--- src/rtl/contador_run_ctrl.sv ---
// Run/pause/clear sequencer for the 4-digit BCD counter chain: debounced buttons,
// gated count enable into digit 0, clear pulse, and stop-or-wrap at the limit value.

module contador_run_ctrl_deb #(
    parameter int DEB_CYCLES = 16
) (
    input  logic clk,
    input  logic rst,
    input  logic btn_i,
    output logic press_o
);
    localparam int            CW      = $clog2(DEB_CYCLES) + 1;
    localparam logic [CW-1:0] CNT_MAX = CW'(DEB_CYCLES - 1);

    logic          s1_q, s2_q;
    logic          stable_q, stable_d, stable_prev_q;
    logic [CW-1:0] cnt_q, cnt_d;

    // Counter runs only while the synced level disagrees with the accepted one.
    always_comb begin
        cnt_d    = '0;
        stable_d = stable_q;
        if (s2_q != stable_q) begin
            if (cnt_q == CNT_MAX) stable_d = s2_q;
            else                  cnt_d    = cnt_q + 1'b1;
        end
    end

    always_ff @(posedge clk or negedge rst) begin
        if (!rst) begin
            s1_q          <= 1'b0;
            s2_q          <= 1'b0;
            stable_q      <= 1'b0;
            stable_prev_q <= 1'b0;
            cnt_q         <= '0;
        end else begin
            s1_q          <= btn_i;
            s2_q          <= s1_q;
            stable_q      <= stable_d;
            stable_prev_q <= stable_q;
            cnt_q         <= cnt_d;
        end
    end

    assign press_o = stable_q & ~stable_prev_q;
endmodule

module contador_run_ctrl #(
    parameter int DEB_CYCLES = 16,
    parameter int LIMIT3     = 9,
    parameter int LIMIT2     = 6,
    parameter int LIMIT1     = 7,
    parameter int LIMIT0     = 5,
    parameter int AUTO_WRAP  = 0
) (
    input  logic       clk,
    input  logic       rst,
    input  logic       btn_start_stop,
    input  logic       btn_clear,
    input  logic       tick,
    input  logic [3:0] Qdata3,
    input  logic [3:0] Qdata2,
    input  logic [3:0] Qdata1,
    input  logic [3:0] Qdata0,
    output logic       ena0_out,
    output logic       clr_out,
    output logic [1:0] state_out,
    output logic       at_limit
);
    typedef enum logic [1:0] {
        IDLE  = 2'b00,
        RUN   = 2'b01,
        PAUSE = 2'b10,
        DONE  = 2'b11
    } state_e;

    localparam logic [15:0] LIMIT = {4'(LIMIT3), 4'(LIMIT2), 4'(LIMIT1), 4'(LIMIT0)};

    state_e     state_q;
    logic       clr_q;
    logic [1:0] btn_raw, press;   // [0] start/stop, [1] clear

    assign btn_raw = {btn_clear, btn_start_stop};

    genvar b;
    generate
        for (b = 0; b < 2; b++) begin : g_deb
            contador_run_ctrl_deb #(.DEB_CYCLES(DEB_CYCLES)) u_deb (
                .clk    (clk),
                .rst    (rst),
                .btn_i  (btn_raw[b]),
                .press_o(press[b])
            );
        end
    endgenerate

    assign at_limit = ({Qdata3, Qdata2, Qdata1, Qdata0} == LIMIT);

    // Priority clear > start > limit. A clear right after a wrap pulse still
    // returns to IDLE but does not re-pulse the already-cleared counter.
    always_ff @(posedge clk or negedge rst) begin
        if (!rst) begin
            state_q <= IDLE;
            clr_q   <= 1'b0;
        end else begin
            clr_q <= 1'b0;
            if (press[1]) begin
                state_q <= IDLE;
                clr_q   <= ~clr_q;
            end else if (press[0]) begin
                case (state_q)
                    IDLE:    state_q <= RUN;
                    RUN:     state_q <= PAUSE;
                    PAUSE:   state_q <= RUN;
                    default: state_q <= state_q;
                endcase
            end else if (state_q == RUN && at_limit) begin
                if (AUTO_WRAP == 0)     state_q <= DONE;
                else if (tick && !clr_q) clr_q  <= 1'b1;
            end
        end
    end

    assign state_out = state_q;
    assign clr_out   = clr_q;
    assign ena0_out  = (state_q == RUN) & tick & ~at_limit & ~clr_q;
endmodule

--- config.mk ---
export PLATFORM = ihp-sg13g2
export DESIGN_NAME = contador_run_ctrl
export DESIGN_NICKNAME = d
export VERILOG_FILES = /design/src/rtl/contador_run_ctrl.sv
export SDC_FILE = /design/constraint.sdc
export NUM_CORES = 1
export LEC_CHECK = 0
export BUFFER_PORTS_ARGS = -buffer_cell sg13g2_buf_2
export CAP_MARGIN = 40
export CORE_UTILIZATION = 25
export CTS_BUF_LIST = sg13g2_buf_8
export DETAILED_ROUTE_END_ITERATION = 8
export GPL_TIMING_DRIVEN = 0
export SETUP_SLACK_MARGIN = 0.15
export SLEW_MARGIN = 20
export SYNTH_ARGS = -nofsm -noshare
export SYNTH_HDL_FRONTEND = slang
export SYNTH_SLANG_ARGS = --single-unit
--- constraint.sdc ---
create_clock -name clk -period 0.8 [get_ports clk]
set_input_delay 0.12 -clock clk [delete_from_list [all_inputs] [get_ports clk]]
set_output_delay 0.12 -clock clk [all_outputs]
set_load 0.02 [all_outputs]
==> impl_metrics.py, run 1 <==
metrics = {
    "synth": {
        "yosys-top-cells-count": "21 x dfrbpq_1, 12 x nor2_1, 4 x nand4_1, 4 x xnor2_1, 4 x xor2_1",
        "synth-seq-cells": 21,
        "synth_most_common_cell": "dfrbpq_1",
        "synth_top_flop_cell": "dfrbpq_1",
        "synth-seq-area-share": 0.664,
        "syn_area_mm2": 0.00155,
        "synth_area_per_cell_um2": 21.5,
        "synth_largest_type_area_fraction": 0.664,
        "yosys-top-cells-area": "dfrbpq_1 66%, nor2_1 5.6%, xnor2_1 3.7%",
        "synth_nets": 93,
        "synthDistinctLibCells": 17,
        "synth_cells": 72,
        "yosysWarnings": 1,
        "yosysTopAreaCell": "dfrbpq_1",
    },
    "timing": {
        "rsz0062_at_grt": "true",
        "drv_fanout": 0,
        "setup_viol": 1,
        "final.min_clock_period_ns": 0.808,
        "fin_ws_ns": -0.00810,
        "fin_skew_ns": 0.00143,
        "tightest_slew_ns": 0.222,
        "slew_headroom": 0.911,
        "slew_viol_final": 0,
        "post-route-period-util": 1.01,
        "hold_violations": 0,
        "clock.fmax_mhz": 1240,
    },
    "global_route": {
        "grt_pass1_vias": 697,
        "track_usage": 0.0321,
        "antenna_found_initial": 0,
        "grt_overflow_total": 0,
        "grt_pass1_wl_mm": 4.36,
        "grt_max_degree": 9,
    },
    "drt": {
        "route.metal4.wl_um": 2,
        "first_pass_iters": 3,
        "antenna_left": 0,
        "top_layer": "Metal4",
        "post-route-drc-count": 0,
        "viasPerCell": 5.00,
        "drt-initial-drc-count": 12,
        "num_vias": 635,
        "post_drt_wl_per_cell_um": 21.9,
        "metal2_length_mm": 1.43,
        "route.metal3.wl_mm": 1.35,
        "totalWireLength_mm": 2.78,
    },
    "cells_and_area": {
        "diodes": 0,
        "final_area_mm2": 0.00226,
        "syn2layout_area_growth_pct": 46.0,
        "fillers": 368,
        "nets": 147,
        "multi_input_area_um2": 517,
        "register_area_mm2": 0.00105,
        "drive_above_1_share": 0.433,
    },
    "power": {
        "ir_drop_uv": 5940,
        "p_leak_nw": 245,
        "seqPwrFrac": 0.625,
        "swShare": 0.139,
        "power.switching_mw": 0.330,
        "finalPower_mw": 2.37,
        "p_int_mw": 2.04,
        "clock_power_share": 0.308,
        "combPwrFrac": 0.067,
        "pwr_density_cell_mw_per_mm2": 1050,
    },
    "critical_path": {
        "end_kind": "output pin",
        "max_stage_delay_ns": 0.13,
        "cpMaxStageDelayCell": "nand3_1",
        "rr_worst_depth": 3,
        "crit_type": "input port to output pin",
        "critPathMostFrequentCell": "buf_2",
        "path_cells": "buf_2 > nand4_1 > nor2_1 > nand3_1 > inv_2 > nor4_2 > buf_2",
        "cp_max_fo": 2,
        "worstPathArrival_ns": 0.69,
        "rrSetupSlack_ns": 0.08,
        "startpoint_type": "input port",
        "critPathRequiredTime_ns": 0.68,
    },
    "die": {
        "initial_core_util": 0.262,
        "n_tap_cell": 0,
        "core_region_area_mm2": 0.00591,
        "die_x_um": 114,
        "rows": 20,
        "ios": 26,
        "dieArea_mm2": 0.0129,
        "die_y_um": 114,
    },
    "outcome": {
        "status": "finished with violations",
        "failed_checks": "setup timing",
    },
    "placement": {
        "dpl_cell_area_mm2": 0.00183,
        "place_congestion": 0.457,
        "io_buffers": 25,
        "dpl.hpwl_mm": 2.02,
    },
    "clocking": {
        "h-tree-depth": 2,
        "holdBufCountCts": 0,
        "cts_made_buffers": 5,
        "cts_tree": "done",
        "path_clk_slew_ns": 0.03,
        "clock_sinks": 21,
        "clockBufferDepth": 2,
        "cts-root-buf": "buf_8",
        "clock_latency_ns": 0.14,
    },
    "min_path": {
        "hp-class": "input port to flop",
        "min_path_cells": 1,
    },
    "job": {
        "cap_violations": 0,
    },
}
[cell type report]
type | instances | share of cell area
Inverter | 4 | 0.0104
Clock buffer | 5 | 0.0521
Timing Repair Buffer | 47 | 0.238
Sequential cell | 21 | 0.464
Clock inverter | 3 | 0.00722
Multi-Input combinational cell | 47 | 0.229
[metrics by stage]
step                hold WS, ns  utilization  cells  TNS (ns)  setup WS [ns]
CTS                      0.0623        0.368    123  -0.00475       -0.00475
global placement          0.185        0.304     97  -0.00500       -0.00500
floorplan                 0.152            -     72         0          0.120
detailed placement        0.186        0.309    101   -0.0180        -0.0180
global route             0.0588        0.383    127    -0.240        -0.0988
finish                   0.0694        0.383    127  -0.00810       -0.00810
[worst max-delay path, delay by kind of cell]
kind | cells | cell delay, ns
AND/OR/NAND/NOR | 4 | 0.36
buffers and inverters | 3 | 0.21
[cells in the final DEF, fill, tap and decap left out]
cell and count:
and2_1 3, buf_8 12, nand2b_1 3, xnor2_1 4, xor2_1 4, dfrbpq_2 11, nor4_2 3, nand2_1 1
nand3_1 3, buf_16 1, mux2_1 2, nand2_2 1, inv_1 6, buf_1 14, a21oi_2 1, o21ai_1 2
inv_2 1, buf_2 25, nor2b_1 3, nand4_1 4, a21oi_1 1, nor2_1 12, dfrbpq_1 10
[flip-flops by register name, indices dropped and copies added (netlist names)]
register and cells:
clr_out 1, g_deb.u_deb.s2_q 2, g_deb.u_deb.s1_q 2, g_deb.u_deb.cnt_q 10, g_deb.u_deb.stable_prev_q 2, g_deb.u_deb.stable_q 2, state_out 2
[power by group through the flow]
stage | clock, mW | sequential, mW | combinational [mW]
2_1_floorplan | 0 | 1.49 | 0.0288
3_3_place_gp | 0 | 1.49 | 0.0776
3_5_place_dp | 0 | 1.49 | 0.0863
4_1_cts | 0.744 | 1.48 | 0.137
5_1_grt | 0.789 | 1.48 | 0.171
6_report | 0.730 | 1.48 | 0.159
[layer usage]
layer / vias up / track usage
Metal1: 369 / -
Metal2: 264 / 0.0758
Metal3: 2 / 0.0548
Metal4: 0 / 0
Metal5: - / 0
[worst paths after layout]
check | start | to
max | Qdata1[0] | ena0_out
min in group asynchronous | rst | state_out[1]
max in group asynchronous | rst | g_deb[1].u_deb.cnt_q[3]
min | btn_start_stop | g_deb[0].u_deb.s1_q
min reg2reg | g_deb[0].u_deb.s1_q | g_deb[0].u_deb.s2_q
max reg2reg | g_deb[1].u_deb.cnt_q[1] | g_deb[1].u_deb.stable_q
[kinds of logic (layout without fill, tap and decap cells)]
kind of cell | after synthesis | count (layout) | synth area share
buffers and inverters | 4 | 59 | 0.0152
multiplexers | 2 | 2 | 0.0234
AND/OR/NAND/NOR | 33 | 33 | 0.199
flip-flops | 21 | 21 | 0.664
AO/OA/AOI/OAI | 4 | 4 | 0.0234
XOR/XNOR | 8 | 8 | 0.0749
[what timing repair did]
item,CTS,global route
setup buffers,14,4
resized for setup,14,8
pin swaps,14,16
endpoints found under the setup margin,7,12
cloned,0,0
Power figures use the tool's default switching activity.
==> run 2, diff against run 1 <==
Settings changed: ABC_AREA from default to 1, BUFFER_PORTS_ARGS -buffer_cell sg13g2_buf_2 to default, DONT_BUFFER_PORTS from default to 1, SETUP_SLACK_MARGIN 0.15 to default.
==> run 2 against run 1 <==
Against the previous run:
- the flow still finishes with violations (setup timing)
- clock skew hardly changed
- first-iteration DRC count increased to 2.7 times the previous value
- via count grew 4.6%
- wire length decreased by 8.3%
- combinational power shrank 65%
- critical path type is now flop to output pin
- critical endpoint unchanged
- largest cell class unchanged
==> impl_metrics.py, run 2 <==
metrics = {
    "synth": {
        "synth_cells": 94,
        "yosys-top-cells-area": "dfrbpq_1 63%, nand2_1 6.7%, nor2_1 5.8%",
        "synth-seq-area-share": 0.629,
        "synth_largest_type_area_fraction": 0.629,
        "yosys-top-cells-count": "21 x dfrbpq_1, 15 x nand2_1, 14 x inv_1",
        "synth-seq-cells": 21,
        "syn_area_mm2": 0.00164,
        "synth_area_per_cell_um2": 17.4,
        "synth_nets": 115,
        "synthDistinctLibCells": 16,
        "yosysWarnings": 1,
        "synth_most_common_cell": "dfrbpq_1",
        "yosysTopAreaCell": "dfrbpq_1",
        "synth_top_flop_cell": "dfrbpq_1",
    },
    "outcome": {
        "failed_checks": "setup timing",
        "status": "finished with violations",
    },
    "die": {
        "die_x_um": 116,
        "core_region_area_mm2": 0.00640,
        "initial_core_util": 0.256,
        "ios": 26,
        "n_tap_cell": 0,
        "dieArea_mm2": 0.0134,
        "die_y_um": 116,
        "rows": 21,
    },
    "drt": {
        "num_vias": 664,
        "post-route-drc-count": 0,
        "totalWireLength_mm": 2.55,
        "viasPerCell": 5.53,
        "drt-initial-drc-count": 32,
        "first_pass_iters": 2,
        "post_drt_wl_per_cell_um": 21.3,
        "antenna_left": 0,
    },
    "critical_path": {
        "end_kind": "output pin",
        "critPathRequiredTime_ns": 0.68,
        "path_cells": "inv_4 > nor2_2 > inv_2 > nor4_2",
        "crit_type": "flop to output pin",
        "cp_num_buf_inv": 2,
        "worstPathArrival_ns": 0.76,
        "rr_worst_depth": 8,
        "rrSetupSlack_ns": -0.03,
        "startpoint_type": "flop",
        "max_stage_delay_ns": 0.24,
        "path_delay_family": "simple AND/OR/NAND/NOR gates",
        "startpoint": "state_out[0]",
        "path_depth": 4,
        "r2r_end": "state_out[1]",
        "cp-endpoint": "ena0_out",
        "reg2reg_from": "state_out[0]",
        "cp_max_fo": 3,
        "cpMaxStageDelayCell": "dfrbpq_2",
    },
    "timing": {
        "slew_headroom": 0.898,
        "setup_viol": 3,
        "tns_ns": -0.116,
        "fin_ws_ns": -0.0803,
        "hold_violations": 0,
        "drv_fanout": 0,
        "tightest_slew_ns": 0.255,
        "fin_skew_ns": 0.00102,
        "clock.fmax_mhz": 1140,
        "post-route-period-util": 1.10,
        "worst_hold_slack_ns": 0.0769,
        "rsz0062_at_grt": "true",
        "final.min_clock_period_ns": 0.880,
        "slew_viol_final": 0,
    },
    "clocking": {
        "cts_made_buffers": 5,
        "path_clk_slew_ns": 0.03,
        "cts-root-buf": "buf_8",
        "cts_tree": "done",
        "clock_latency_ns": 0.14,
        "clock_sinks": 21,
        "h-tree-depth": 2,
        "clockBufferDepth": 2,
    },
    "global_route": {
        "antenna_found_initial": 0,
        "grt_pass1_wl_mm": 4.05,
        "track_usage": 0.0278,
        "grt_max_degree": 22,
        "grt_pass1_vias": 660,
        "grt_overflow_total": 0,
    },
    "cells_and_area": {
        "nets": 140,
        "utilization": 0.306,
        "syn2layout_area_growth_pct": 19.7,
        "drive_above_1_share": 0.217,
        "final_cell_mix": "17 x dfrbpq_1, 15 x nand2_1, 14 x inv_1",
        "diodes": 0,
        "regMostFlops": "g_deb.u_deb.cnt_q",
        "final_common_cell": "dfrbpq_1",
        "largest_register_ffs": 10,
    },
    "power": {
        "pwr_density_cell_mw_per_mm2": 1150,
        "p_leak_nw": 286,
        "ir_drop_uv": 9260,
    },
    "placement": {
        "pre_cts_slack_ns": -0.0649,
        "dpl.hpwl_mm": 1.84,
        "io_buffers": 0,
        "place_congestion": 0.558,
    },
    "min_path": {
        "hp-class": "input port to async pin",
    },
    "job": {
        "cap_violations": 0,
    },
}
-- run 2: cells by family (layout without fill, tap and decap cells) --
kind of cell,after synthesis,count (layout),synth area share
buffers and inverters,16,42,0.0554
DFF,21,21,0.629
and+or+nand+nor,44,44,0.234
xor gates and xnor gates,2,2,0.0177
AOI/OAI and AO/OA,11,11,0.0643
-- run 2: timing repair --
| item | in CTS | in global routing |
|---|---|---|
| cloned | 0 | 0 |
| setup endpoints to repair | 3 | 9 |
| pin swaps | 4 | 9 |
| setup buffers | 10 | 9 |
| resized for setup | 5 | 8 |
| hold endpoints to repair | 0 | 2 |
| hold buffers | 0 | 2 |
-- run 2: where the power goes --
| part | switching (mW) | internal, mW |
|---|---|---|
| sequential | 0.0157 | 1.45 |
| combinational | 0.0272 | 0.0283 |
| clock | 0.261 | 0.471 |
| total | 0.304 | 1.95 |
-- run 2: metal layers --
layer | up-vias | routed length [µm] | GRT usage
Metal2 | 294 | 1220 | 0.0615
Metal3 | 6 | 1300 | 0.0507
Metal1 | 364 | - | -
Metal5 | - | 0 | 0
Metal4 | 0 | 27 | 0
-- run 2: how the worst min path moves through the flow --
stage | cells past startpoint | from | slack, ns | to
2_1_floorplan | 0 | btn_start_stop | 0.15 | g_deb[0].u_deb.s1_q
3_3_place_gp | 0 | btn_start_stop | 0.15 | g_deb[0].u_deb.s1_q
3_5_place_dp | 0 | btn_start_stop | 0.15 | g_deb[0].u_deb.s1_q
4_1_cts | 0 | btn_start_stop | 0.003 | g_deb[0].u_deb.s1_q
5_1_grt | 0 | rst | 0.07 | g_deb[0].u_deb.cnt_q[4]
6_report | 0 | rst | 0.08 | g_deb[0].u_deb.cnt_q[4]
-- run 2: area by class of cell --
class | instances | area [µm²]
inverter | 16 | 99.8
clock buffer | 5 | 118
multi-input combinational | 57 | 535
clock inverter | 3 | 16.3
fill | 423 | 4440
sequential | 21 | 1040
timing repair buffer | 18 | 154
-- run 2: per-stage QoR --
step           instances  power, mW  instance area (µm²)
2_1_floorplan         94       1.50                 1650
3_3_place_gp          94       1.51                 1650
3_5_place_dp          94       1.51                 1650
4_1_cts              110       2.25                 1850
5_1_grt              120       2.32                 1960
6_report             120       2.25                 1960
